<file path="src/rtl/t_pulse_gen.sv">
// -----------------------------------------------------------------------------
// t_pulse_gen
//
// Command stage in front of a T flip-flop. A raw, bouncy push-button level is
// synchronised, debounced in both directions, and turned into a one-cycle
// toggle pulse per accepted press. While the button stays held, auto-repeat
// pulses can optionally follow. Every pulse also bumps a wrapping press counter
// that is there for debug visibility.
//
// Ports
//   clk        in   1      system clock, rising edge
//   rst        in   1      asynchronous reset, active low
//   btn_in     in   1      raw asynchronous button level (1 = pressed)
//   repeat_en  in   1      synchronous auto-repeat enable
//   t          out  1      registered toggle pulse, one cycle per press/repeat
//   pressed    out  1      registered debounced button level
//   press_cnt  out  CNT_W  number of t pulses, wraps modulo 2**CNT_W
//
// States
//   IDLE   | button released and debounced; waiting for a high sample
//   ARM    | counting consecutive high samples toward press acceptance
//   HELD   | press accepted; timing the hold before the first repeat
//   REPEAT | auto-repeat active; one pulse every REPEAT_CYCLES
//   REL    | counting consecutive low samples toward release acceptance
// -----------------------------------------------------------------------------
module t_pulse_gen #(
    parameter int DEBOUNCE_CYCLES = 4,
    parameter int HOLD_CYCLES     = 16,
    parameter int REPEAT_CYCLES   = 8,
    parameter int CNT_W           = 8
) (
    input  logic             clk,
    input  logic             rst,
    input  logic             btn_in,
    input  logic             repeat_en,
    output logic             t,
    output logic             pressed,
    output logic [CNT_W-1:0] press_cnt
);

    // Each counter only has to reach its parameter minus one.
    localparam int DB_W   = (DEBOUNCE_CYCLES > 1) ? $clog2(DEBOUNCE_CYCLES) : 1;
    localparam int HOLD_W = (HOLD_CYCLES > 1)     ? $clog2(HOLD_CYCLES)     : 1;
    localparam int REP_W  = (REPEAT_CYCLES > 1)   ? $clog2(REPEAT_CYCLES)   : 1;

    localparam logic [DB_W-1:0]   DB_LAST   = DB_W'(DEBOUNCE_CYCLES - 1);
    localparam logic [HOLD_W-1:0] HOLD_LAST = HOLD_W'(HOLD_CYCLES - 1);
    localparam logic [REP_W-1:0]  REP_LAST  = REP_W'(REPEAT_CYCLES - 1);

    typedef enum logic [2:0] {
        IDLE   = 3'd0,
        ARM    = 3'd1,
        HELD   = 3'd2,
        REPEAT = 3'd3,
        REL    = 3'd4
    } state_t;

    state_t             state_q, state_d;
    logic               sync1_q;
    logic               btn_s_q;
    logic [DB_W-1:0]    db_cnt_q, db_cnt_d;
    logic [HOLD_W-1:0]  hold_cnt_q, hold_cnt_d;
    logic [REP_W-1:0]   rep_cnt_q, rep_cnt_d;
    logic               t_q, t_d;
    logic               pressed_q, pressed_d;
    logic [CNT_W-1:0]   press_cnt_q, press_cnt_d;

    // Two-flop synchroniser; btn_in is asynchronous to clk.
    always_ff @(posedge clk or negedge rst) begin
        if (!rst) begin
            sync1_q <= 1'b0;
            btn_s_q <= 1'b0;
        end else begin
            sync1_q <= btn_in;
            btn_s_q <= sync1_q;
        end
    end

    always_ff @(posedge clk or negedge rst) begin
        if (!rst) begin
            state_q     <= IDLE;
            db_cnt_q    <= '0;
            hold_cnt_q  <= '0;
            rep_cnt_q   <= '0;
            t_q         <= 1'b0;
            pressed_q   <= 1'b0;
            press_cnt_q <= '0;
        end else begin
            state_q     <= state_d;
            db_cnt_q    <= db_cnt_d;
            hold_cnt_q  <= hold_cnt_d;
            rep_cnt_q   <= rep_cnt_d;
            t_q         <= t_d;
            pressed_q   <= pressed_d;
            press_cnt_q <= press_cnt_d;
        end
    end

    always_comb begin
        state_d     = state_q;
        db_cnt_d    = db_cnt_q;
        hold_cnt_d  = hold_cnt_q;
        rep_cnt_d   = rep_cnt_q;
        t_d         = 1'b0;
        pressed_d   = pressed_q;
        press_cnt_d = press_cnt_q;

        case (state_q)
            IDLE: begin
                if (btn_s_q) begin
                    // A single-sample debounce accepts the press immediately.
                    if (DEBOUNCE_CYCLES == 1) begin
                        state_d    = HELD;
                        t_d        = 1'b1;
                        pressed_d  = 1'b1;
                        hold_cnt_d = '0;
                    end else begin
                        state_d  = ARM;
                        db_cnt_d = DB_W'(1);
                    end
                end
            end

            ARM: begin
                if (!btn_s_q) begin
                    state_d  = IDLE;
                    db_cnt_d = '0;
                end else if (db_cnt_q == DB_LAST) begin
                    state_d    = HELD;
                    t_d        = 1'b1;
                    pressed_d  = 1'b1;
                    hold_cnt_d = '0;
                end else begin
                    db_cnt_d = db_cnt_q + DB_W'(1);
                end
            end

            HELD: begin
                if (!btn_s_q) begin
                    if (DEBOUNCE_CYCLES == 1) begin
                        state_d   = IDLE;
                        pressed_d = 1'b0;
                        db_cnt_d  = '0;
                    end else begin
                        state_d  = REL;
                        db_cnt_d = DB_W'(1);
                    end
                end else if (repeat_en && (hold_cnt_q == HOLD_LAST)) begin
                    state_d   = REPEAT;
                    t_d       = 1'b1;
                    rep_cnt_d = '0;
                end else if (hold_cnt_q != HOLD_LAST) begin
                    // Saturates so a later repeat_en starts repeating at once.
                    hold_cnt_d = hold_cnt_q + HOLD_W'(1);
                end
            end

            REPEAT: begin
                if (!btn_s_q) begin
                    if (DEBOUNCE_CYCLES == 1) begin
                        state_d   = IDLE;
                        pressed_d = 1'b0;
                        db_cnt_d  = '0;
                    end else begin
                        state_d  = REL;
                        db_cnt_d = DB_W'(1);
                    end
                end else if (!repeat_en) begin
                    state_d    = HELD;
                    hold_cnt_d = '0;
                end else if (rep_cnt_q == REP_LAST) begin
                    t_d       = 1'b1;
                    rep_cnt_d = '0;
                end else begin
                    rep_cnt_d = rep_cnt_q + REP_W'(1);
                end
            end

            REL: begin
                // A high sample here is release bounce, not a new press.
                if (btn_s_q) begin
                    state_d    = HELD;
                    hold_cnt_d = '0;
                end else if (db_cnt_q == DB_LAST) begin
                    state_d   = IDLE;
                    pressed_d = 1'b0;
                    db_cnt_d  = '0;
                end else begin
                    db_cnt_d = db_cnt_q + DB_W'(1);
                end
            end

            default: begin
                state_d = IDLE;
            end
        endcase

        if (t_d) begin
            press_cnt_d = press_cnt_q + CNT_W'(1);
        end
    end

    assign t         = t_q;
    assign pressed   = pressed_q;
    assign press_cnt = press_cnt_q;

endmodule

</file>
<file path="config.mk">
export PLATFORM = asap7
export DESIGN_NAME = t_pulse_gen
export DESIGN_NICKNAME = d
export VERILOG_FILES = /design/src/rtl/t_pulse_gen.sv
export SDC_FILE = /design/constraint.sdc
export NUM_CORES = 1
export LEC_CHECK = 0
export BUFFER_PORTS_ARGS = -buffer_cell BUFx2_ASAP7_75t_R
export CAP_MARGIN = 40
export CORE_ASPECT_RATIO = 2
export CORE_MARGIN = 1
export CORE_UTILIZATION = 33
export CORNER = BC
export DETAILED_ROUTE_END_ITERATION = 16
export GPL_TIMING_DRIVEN = 0
export SETUP_SLACK_MARGIN = 30.0
export SLEW_MARGIN = 20
export SYNTH_ARGS = -nofsm -noshare
export SYNTH_HDL_FRONTEND = slang
export SYNTH_SLANG_ARGS = --single-unit
</file>
<file path="constraint.sdc">
# times in ps, capacitances in fF
create_clock -name clk -period 225 [get_ports clk]
set_input_delay 67.5 -clock clk [delete_from_list [all_inputs] [get_ports clk]]
set_output_delay 67.5 -clock clk [all_outputs]
set_load 5 [all_outputs]
</file>
; Yosys cells after proc, flatten, opt, wreduce, memory -nomap -nowiden
; Cells that the tools add are included.
[op_classes]
mux = 45
eq_ne = 27
n_addsub = 4
reduce_logical = 12
[op_table]
columns = cell, count
row1 = $mux 3, 14
row2 = $mux 4, 8
row3 = $ne 2x2->1 const B, 14
row4 = $reduce_and 5->1, 4
row5 = $pmux 4 s4, 1
row6 = $ne 3x3->1 const B, 5
row7 = $pmux 3 s5, 1
row8 = $mux 2, 6
row9 = $mux 1, 11
row10 = $reduce_and 9->1, 1
row11 = $add 8x1->8 const B, 1
row12 = $pmux 2 s4, 1
row13 = $reduce_bool 4->1, 2
row14 = $eq 3x2->1 const B, 2
row15 = $eq 3x3->1 const B, 2
row16 = $pmux 3 s2, 1
row17 = $add 4x1->4 const B, 1
row18 = $eq 4x4->1 const B, 1
row19 = $ne 4x4->1 const B, 1
row20 = $reduce_bool 2->1, 2
row21 = $add 3x1->3 const B, 1
row22 = $eq 3x1->1 const B, 1
row23 = $logic_not 3->1, 1
row24 = $pmux 1 s3, 1
row25 = 5 further kinds, 5
[word_totals]
inputBits = 4
register_bits = 24
out_inout_bits = 10

; Depth between registers and ports, before layout
; Gate-level depths: netlist of run 1.
[depth]
depth_word = 5
mapped_depth = 6

; Worst setup path after synthesis of run 1
; Ideal clock, no wire load.
[synth_timing]
path_kind = reg-to-reg
startpoint = register hold_cnt_q[0]
endpoint = register press_cnt_q[7], in the netlist press_cnt[7]
synth_period_minus_slack_ps = 203.4
path_slack_ps = 21.6
setup_time_ps = 15.6
stages_incl_launch_ff = 6
arrival_ps = 187.8
path_cell_list = DFFASRHQNx1 OR4x2 OA211x2 AO21x2 OR5x1 XNOR2x1
[synth_between]
elab_chain_cells = 5
[synth_rtl]
columns = item, line_no
row1 = from (decl), 62  ; logic [HOLD_W-1:0] hold_cnt_q, hold_cnt_d;
row2 = from (signal assigned), 91  ; hold_cnt_q <= hold_cnt_d;
row3 = $eq 4x4->1, 148  ; end else if (repeat_en && (hold_cnt_q == HOLD_LAST)) begin
row4 = $logic_and 1x1->1, 148
row5 = $mux 1, 148
row6 = $mux 1, 139  ; if (!btn_s_q) begin
row7 = $pmux 1 s3, 108  ; case (state_q)
row8 = to (signal assigned), 95  ; press_cnt_q <= press_cnt_d;
row9 = to (decl), 66  ; logic [CNT_W-1:0] press_cnt_q, press_cnt_d;
; Every way passes these cells.
; A chain may end at the register's enable or synchronous reset.

; Worst setup path after layout of run 1
; Same ends and word-level chain as after synthesis.

==> results of run 1 <==
[logic make-up after synthesis]
| family | after synthesis |
|---|---|
| xor gates and xnor gates | 7 |
| DFF | 24 |
| AOI/OAI and AO/OA | 44 |
| and+or+nand+nor | 45 |
| buffers and inverters | 31 |
| other | 1 |
[metrics by stage]
step	instance area (um^2)	setup slack, ps	hold WS [ps]	instances	power, mW
finish	27.4	33.8	23.8	291	0.868
global route	27.4	28.9	21.2	291	0.899
CTS	26.7	28.1	22.8	284	0.842
detailed placement	25.4	1.77	31.3	270	0.709
global placement	25.4	2.22	31.0	270	0.707
floorplan	22.0	22.4	30.8	175	0.642
[layer usage]
layer  vias to the layer above  GRT usage  wire length [um]
M7                           -          0                 0
M6                           0          0                 0
M5                           0     0.0280                17
M4                          13    0.00610                14
M3                          40      0.129               250
M2                         871     0.0830               124
M1                         604          -                 -
[final cells by class]
cell class	count	area [um^2]	share of cell area
Buffer	7	0.554	0.0202
Clock buffer	4	0.481	0.0176
Inverter	24	1.08	0.0394
Multi-Input combinational cell	96	10.3	0.374
Sequential cell	24	9.10	0.332
Tap cell	82	2.39	0.0872
Tie cell	24	1.05	0.0383
Timing Repair Buffer	30	2.49	0.0910
[cells in the mapped netlist, types with 4 or more instances]
master,number
AO21x1,17
XNOR2x1,4
AND2x2,7
INVx1,23
AOI21x1,5
BUFx2,4
OA211x2,5
OAI21x1,6
NOR2x1,6
OR3x1,6
DFFASRHQNx1,24
NAND2x1,4
AND3x1,6
[timing repair]
action                     4_1_cts  5_1_grt
hold buffers                     0        0
setup endpoints to repair       12        6
hold endpoints to repair         0        0
resized for setup                1        0
setup buffers                   10        7
pin swaps                        1        3
gates cloned                     0        0
[worst max-delay path by stage]
stage,slack (ps),cells past startpoint,startpoint,endpoint
CTS,28,5,hold_cnt_q[3],press_cnt[7]
global route,29,5,hold_cnt_q[0],press_cnt[7]
floorplan,22,5,hold_cnt_q[0],press_cnt[7]
detailed placement,2,6,repeat_en,press_cnt[7]
finish,34,5,hold_cnt_q[0],press_cnt[7]
global placement,2,6,repeat_en,press_cnt[7]
[registers in the layout (all words and copies together), names as in the netlist]
signal,count
pressed,1
hold_cnt_q,4
db_cnt_q,2
rep_cnt_q,3
press_cnt,8
t,1
state_q,3
btn_s_q,1
sync1_q,1
[power by group]
| group | total (mW) | switching (mW) | internal, mW |
|---|---|---|---|
| Combinational | 0.518 | 0.270 | 0.248 |
| Sequential | 0.248 | 0.0320 | 0.215 |
| Clock | 0.103 | 0.0505 | 0.0521 |
| Total | 0.868 | 0.352 | 0.516 |
==> impl_metrics.env, run 1 <==
export IMPL_status="complete, no violations"
export IMPL_r2r_setup_slack_ps=34
export IMPL_hold_viol_final=0
export IMPL_final_setup_viol_count=0
export IMPL_drv_slew=0
export IMPL_hp_class="input port to register"
export IMPL_synth_area_per_cell_um2=0.138
export IMPL_diodes=0
export IMPL_holdPathStages=1
export IMPL_synth_ff_type="DFFASRHQNx1"
export IMPL_h_tree_depth=1
export IMPL_drive_above_1_share=0.340
export IMPL_worst_setup_path_type="register to register"
export IMPL_rows=41
export IMPL_crit_required_ps=254
export IMPL_grt_overflow=0
export IMPL_cp_arrival_ps=220
export IMPL_routed_wl_um=407
export IMPL_synth_area_leaders="DFFASRHQNx1 43%, AO21x1 7.1%, INVx1 4.8%"
export IMPL_synth_simple_gate_area_share=0.202
export IMPL_synth_cell_types=32
export IMPL_max_stage_delay_ps=45
export IMPL_seq_area_frac_synth=0.433
export IMPL_cts_root_buf="BUFx4"
export IMPL_netlist_instances=152
export IMPL_synth_area_um2=21.0
export IMPL_grt_pass1_vias=1492
export IMPL_insertion_delay_ps=41
export IMPL_max_freq_mhz=5230
export IMPL_synthXorXnorAreaFrac=0.0562
export IMPL_yosysWarnings=1
export IMPL_port_buffers=13
export IMPL_cp_max_fo=6
export IMPL_fin_tns_setup_ps=0
export IMPL_grt_max_degree=25
export IMPL_rsz0062_at_grt="yes"
export IMPL_yosysTopAreaCell="DFFASRHQNx1"
export IMPL_relSlewSlack=0.752
export IMPL_peakVddDrop_mv=12.9
export IMPL_cts_buffers=3
export IMPL_post_synth_top_area_fraction=0.433
export IMPL_power_density_nw_per_um2=31700
export IMPL_num_vias=1528
export IMPL_critPathTopFamily="simple AND/OR/NAND/NOR gates"
export IMPL_cp_num_buf_inv=0
export IMPL_io_pins=14
export IMPL_synth_seq_cells=24
export IMPL_gp_congestion=0.483
export IMPL_post_route_period_util=0.850
export IMPL_crit_chain="OR4x2, OA211x2, AO21x2, OR5x1, XNOR2x1"
export IMPL_area_growth_pct=30.4
export IMPL_layout_common_cells="24 x DFFASRHQNx1, 24 x TIEHIx1, 22 x INVx1"
export IMPL_min_from="btn_in"
export IMPL_synth_comb_area_leader="compound AO/OA/AOI/OAI gates"
export IMPL_grt_pass1_wl_um=673
export IMPL_post_route_util=0.441
export IMPL_tightestPinTransition_ps=79.3
export IMPL_drt_first_pass_iters=3
export IMPL_rr_startpoint="hold_cnt_q[0]"
export IMPL_dp_hpwl_um=307
export IMPL_ant_nets=0
export IMPL_die_height_um=13.3
export IMPL_dieArea_um2=102
export IMPL_initial_utilization=0.338
export IMPL_clock_sinks=24
export IMPL_cts_tree="built"
export IMPL_synth_compound_area_share=0.230
export IMPL_grt_use_total=0.0516
export IMPL_worstReg2RegEnd="press_cnt[7]"
export IMPL_end_kind="register"
export IMPL_drt_initial_drc_count=38
export IMPL_path_clk_slew_ps=19
export IMPL_nets=214
export IMPL_die_width_um=7.64
export IMPL_fin_skew_ps=2.35
export IMPL_routed_via_density=5.25
export IMPL_fin_crit_ps=191
export IMPL_wire_per_inst_um=1.40
export IMPL_cts_max_path_buffers=2
export IMPL_synthArstFlopShare=1.00
export IMPL_reg2reg_depth=5
export IMPL_core_area_um2=62.2
export IMPL_yosys_area_share_adder=0
export IMPL_final_fill_count=359
export IMPL_drc=0
export IMPL_hold_end="sync1_q"
export IMPL_crit_path_start_kind="register"
export IMPL_drv_cap=0
export IMPL_slowest_stage="DFFASRHQNx1"
export IMPL_power_leakage_nw=14.3
(Power assumes the default switching activity.)
==> run 2, diff against run 1 <==
clock period = 180 ps   (was 225 ps; I/O delays follow)
==> impl_metrics.env, run 2 (synthesized netlist as in run 1, its figures left out) <==
export IMPL_final_setup_viol_count=9
export IMPL_peakVddDrop_mv=15.6
export IMPL_r2r_setup_slack_ps=-8
export IMPL_crit_path_start_kind="register"
export IMPL_fin_ws_ps=-7.90
export IMPL_end_kind="register"
export IMPL_ctsHoldBuffers=0
export IMPL_post_route_period_util=1.04
export IMPL_cts_tree="built"
export IMPL_grt_use_total=0.0558
export IMPL_insertion_delay_ps=40
export IMPL_place_worst_setup_slack_ps=-35.1
export IMPL_drv_cap=0
export IMPL_stdcell_area_um2=30.1
export IMPL_power_density_nw_per_um2=40900
export IMPL_hold_viol_final=0
export IMPL_mostFrequentLayoutCell="BUFx3"
export IMPL_clock_sinks=24
export IMPL_grt_max_degree=25
export IMPL_die_height_um=13.3
export IMPL_worst_setup_path_type="register to register"
export IMPL_fin_tns_setup_ps=-40.0
export IMPL_dp_hpwl_um=308
export IMPL_cp_max_fo=4
export IMPL_path_clk_slew_ps=19
export IMPL_h_tree_depth=1
export IMPL_num_vias=1605
export IMPL_routed_via_density=5.18
export IMPL_cts_root_buf="BUFx4"
export IMPL_drc=0
export IMPL_grt_pass1_wl_um=725
export IMPL_ant_nets=0
export IMPL_drv_slew=0
export IMPL_tightestPinTransition_ps=81.8
export IMPL_relSlewSlack=0.744
export IMPL_rsz0062_at_grt="yes"
export IMPL_fin_crit_ps=188
export IMPL_rows=41
export IMPL_cp_num_buf_inv=1
export IMPL_diodes=0
export IMPL_drt_initial_drc_count=57
export IMPL_core_area_um2=62.2
export IMPL_fin_skew_ps=2.46
export IMPL_drive_above_1_share=0.425
export IMPL_violations="setup timing"
export IMPL_cp_arrival_ps=227
export IMPL_io_pins=14
export IMPL_hp_class="input port to register"
export IMPL_power_leakage_nw=18.2
export IMPL_largest_reg_flops=8
export IMPL_area_growth_pct=43.3
export IMPL_die_width_um=7.64
export IMPL_max_stage_delay_ps=46
export IMPL_layout_common_cells="40 x BUFx3, 24 x DFFASRHQNx1, 24 x TIEHIx1"
export IMPL_slowest_stage="DFFASRHQNx1"
export IMPL_nets=233
export IMPL_grt_overflow=0
export IMPL_crit_chain="OR4x2, BUFx3, OR2x4, AO221x2, AND3x1, OR3x1"
export IMPL_port_buffers=13
export IMPL_crit_required_ps=219
export IMPL_drt_first_pass_iters=2
export IMPL_max_freq_mhz=5320
export IMPL_dpl_cell_area_um2=25.4
export IMPL_wire_per_inst_um=1.42
export IMPL_grt_pass1_vias=1647
export IMPL_initial_utilization=0.338
export IMPL_dieArea_um2=102
export IMPL_cts_buffers=3
export IMPL_routed_wl_um=439
export IMPL_critPathTopFamily="simple AND/OR/NAND/NOR gates"
export IMPL_cts_max_path_buffers=2
export IMPL_gp_congestion=0.484
export IMPL_power_total_mw=1.23
export IMPL_status="finished with violations"
## run 2: final timing paths
check	start	end	cells after the start
max reg2reg	hold_cnt_q[2]	state_q[1]	6
min in group asynchronous	rst	hold_cnt_q[0]	1
max	hold_cnt_q[2]	state_q[1]	6
min	btn_in	sync1_q	1
max in group asynchronous	rst	rep_cnt_q[0]	1
min reg2reg	sync1_q	btn_s_q	1
## run 2: metal layers
metal,wire [um],vias up,global-route usage,part of all wire
M7,0,-,0,0
M6,0,0,0,0
M5,18,0,0.0284,0.041
M4,12,11,0.00366,0.027
M3,277,48,0.141,0.63
M2,130,905,0.0922,0.30
M1,-,641,-,-
## run 2: area by class of cell
class / instances / area [um^2]
Sequential cell: 24 / 9.10
Inverter: 24 / 1.14
Tie cell: 24 / 1.05
Clock buffer: 4 / 0.481
Buffer: 7 / 0.744
Timing Repair Buffer: 49 / 4.77
Fill cell: 355 / 32.0
Multi-Input combinational cell: 96 / 10.5
Tap cell: 82 / 2.39
## run 2: through the flow
stage / hold slack [ps] / instances / utilization
floorplan: 30.8 / 175 / -
CTS: 9.74 / 304 / 0.475
global placement: 31.3 / 270 / 0.409
detailed placement: 31.7 / 270 / 0.409
finish: 10.8 / 310 / 0.485
global route: 8.73 / 310 / 0.485
## run 2: timing repair
item / CTS / global route
pin swaps: 14 / 10
setup endpoints to repair: 32 / 31
setup buffers: 30 / 6
resized for setup: 34 / 2
## run 2: report_power, final
group	internal (mW)	switching [mW]	total, mW
sequential	0.269	0.0429	0.312
clock	0.0652	0.0624	0.128
combinational	0.422	0.370	0.792
==> run 3, diff against run 2 <==
CELL_PAD_IN_SITES_DETAIL_PLACEMENT = 0   (was unset)
CELL_PAD_IN_SITES_GLOBAL_PLACEMENT = 1   (was unset)
HOLD_SLACK_MARGIN = 6.0   (was unset)
PLACE_DENSITY = 0.69   (was unset)
==> impl_metrics.env, run 3 (synthesized netlist as in run 1, its figures left out) <==
export IMPL_status="finished with violations"
export IMPL_violations="setup timing"
export IMPL_final_fill_count=356
export IMPL_power_leakage_nw=19.6
export IMPL_final_setup_viol_count=11
export IMPL_crit_path_start_kind="register"
export IMPL_insertion_delay_ps=42
export IMPL_max_freq_mhz=5280
export IMPL_reg2reg_depth=5
export IMPL_drt_first_pass_iters=4
export IMPL_largest_reg_flops=8
export IMPL_relSlewSlack=0.748
export IMPL_fin_tns_setup_ps=-65.6
export IMPL_cts_tree="built"
export IMPL_layout_common_cells="43 x BUFx3, 24 x DFFASRHQNx1, 24 x TIEHIx1"
export IMPL_num_vias=1692
export IMPL_rows=41
export IMPL_hp_class="input port to register"
export IMPL_cts_root_buf="BUFx4"
export IMPL_routed_wl_um=449
export IMPL_die_width_um=7.64
export IMPL_power_total_mw=1.28
export IMPL_dp_hpwl_um=301
export IMPL_multiInputGateArea_um2=10.6
export IMPL_hold_end="sync1_q"
export IMPL_cts_buffers=3
export IMPL_place_worst_setup_slack_ps=-34.4
export IMPL_end_kind="register"
export IMPL_r2r_setup_slack_ps=-10
export IMPL_tightestPinTransition_ps=80.7
export IMPL_grt_max_degree=25
export IMPL_mostFrequentLayoutCell="BUFx3"
export IMPL_ant_nets=0
export IMPL_worst_setup_path_type="register to register"
export IMPL_fin_skew_ps=4.34
export IMPL_gp_congestion=0.492
export IMPL_initial_utilization=0.338
export IMPL_grt_pass1_wl_um=752
export IMPL_fin_ws_ps=-9.54
export IMPL_path_clk_slew_ps=21
export IMPL_max_stage_delay_ps=46
export IMPL_cp_num_buf_inv=0
export IMPL_cts_max_path_buffers=2
export IMPL_crit_chain="OR4x2, OA211x2, AO21x2, OR5x1, XNOR2x1"
export IMPL_slowest_stage="DFFASRHQNx1"
export IMPL_routed_via_density=5.35
export IMPL_rsz0062_at_grt="yes"
export IMPL_final_cells=316
export IMPL_die_height_um=13.3
export IMPL_post_route_period_util=1.05
export IMPL_peakVddDrop_mv=17.5
export IMPL_port_buffers=13
export IMPL_crit_start="hold_cnt_q[2]"
export IMPL_drive_above_1_share=0.444
export IMPL_critPathTopFamily="simple AND/OR/NAND/NOR gates"
export IMPL_dp_cells=270
export IMPL_holdPathStages=1
export IMPL_grt_use_total=0.0573
export IMPL_drv_slew=0
export IMPL_wire_per_inst_um=1.42
export IMPL_ctsHoldBuffers=0
export IMPL_drt_initial_drc_count=31
export IMPL_drv_cap=0
export IMPL_core_area_um2=62.2
export IMPL_area_growth_pct=48.1
export IMPL_fin_crit_ps=190
export IMPL_dieArea_um2=102
export IMPL_worstReg2RegEnd="press_cnt[7]"
export IMPL_clock_sinks=24
export IMPL_diodes=0
export IMPL_nets=240
export IMPL_hold_viol_final=0
export IMPL_cp_max_fo=7
export IMPL_min_from="btn_in"
export IMPL_io_pins=14
export IMPL_crit_required_ps=210
export IMPL_cp_arrival_ps=219
export IMPL_h_tree_depth=1
export IMPL_grt_pass1_vias=1668
export IMPL_rr_startpoint="hold_cnt_q[2]"
export IMPL_drc=0
export IMPL_grt_overflow=0
export IMPL_power_density_nw_per_um2=41200
export IMPL_seq_area_um2=9.10
[run 3: area by class of cell]
type,instances,share of cell area
multi-input cells,96,0.342
flip-flops and latches,24,0.292
repair buffers,56,0.181
well taps,82,0.0768
inverters,24,0.0361
tie cells,24,0.0337
plain buffers,7,0.0286
clock buffers,3,0.00984
[run 3: stage by stage]
stage,util,hold slack (ps),instance area (um^2)
6_report,0.501,11.6,31.1
5_1_grt,0.501,9.52,31.1
4_1_cts,0.489,10.8,30.4
3_5_place_dp,0.409,31.3,25.4
3_3_place_gp,0.409,31.1,25.4
2_1_floorplan,-,30.8,22.1
[run 3: worst max path at each step]
stage	to	slack [ps]	cells past startpoint
global route	press_cnt[7]	-13	5
floorplan	press_cnt[7]	-22	5
global placement	press_cnt[7]	-34	5
finish	press_cnt[7]	-10	5
CTS	press_cnt[7]	-10	5
detailed placement	press_cnt[7]	-34	5
[run 3: per-layer routing]
| layer | wire [um] | up-vias | global-route usage |
|---|---|---|---|
| M1 | - | 655 | - |
| M7 | 0 | - | 0 |
| M2 | 143 | 963 | 0.103 |
| M4 | 24 | 10 | 0.0114 |
| M5 | 10 | 0 | 0.0197 |
| M3 | 270 | 64 | 0.139 |
| M6 | 0 | 0 | 0 |
[run 3: power breakdown]
group	total [mW]	switching, mW	leakage [nW]	internal [mW]
clock	0.0996	0.0591	0.228	0.0405
sequential	0.311	0.0412	2.74	0.269
combinational	0.874	0.391	16.7	0.483
total	1.28	0.492	19.6	0.792
[run 3: timing repair]
action / in CTS / in global routing
setup buffers: 36 / 6
pin swaps: 14 / 15
gates resized for setup: 45 / 2
endpoints found under the hold margin: 0 / 0
gates cloned: 1 / 0
endpoints found under the setup margin: 32 / 31
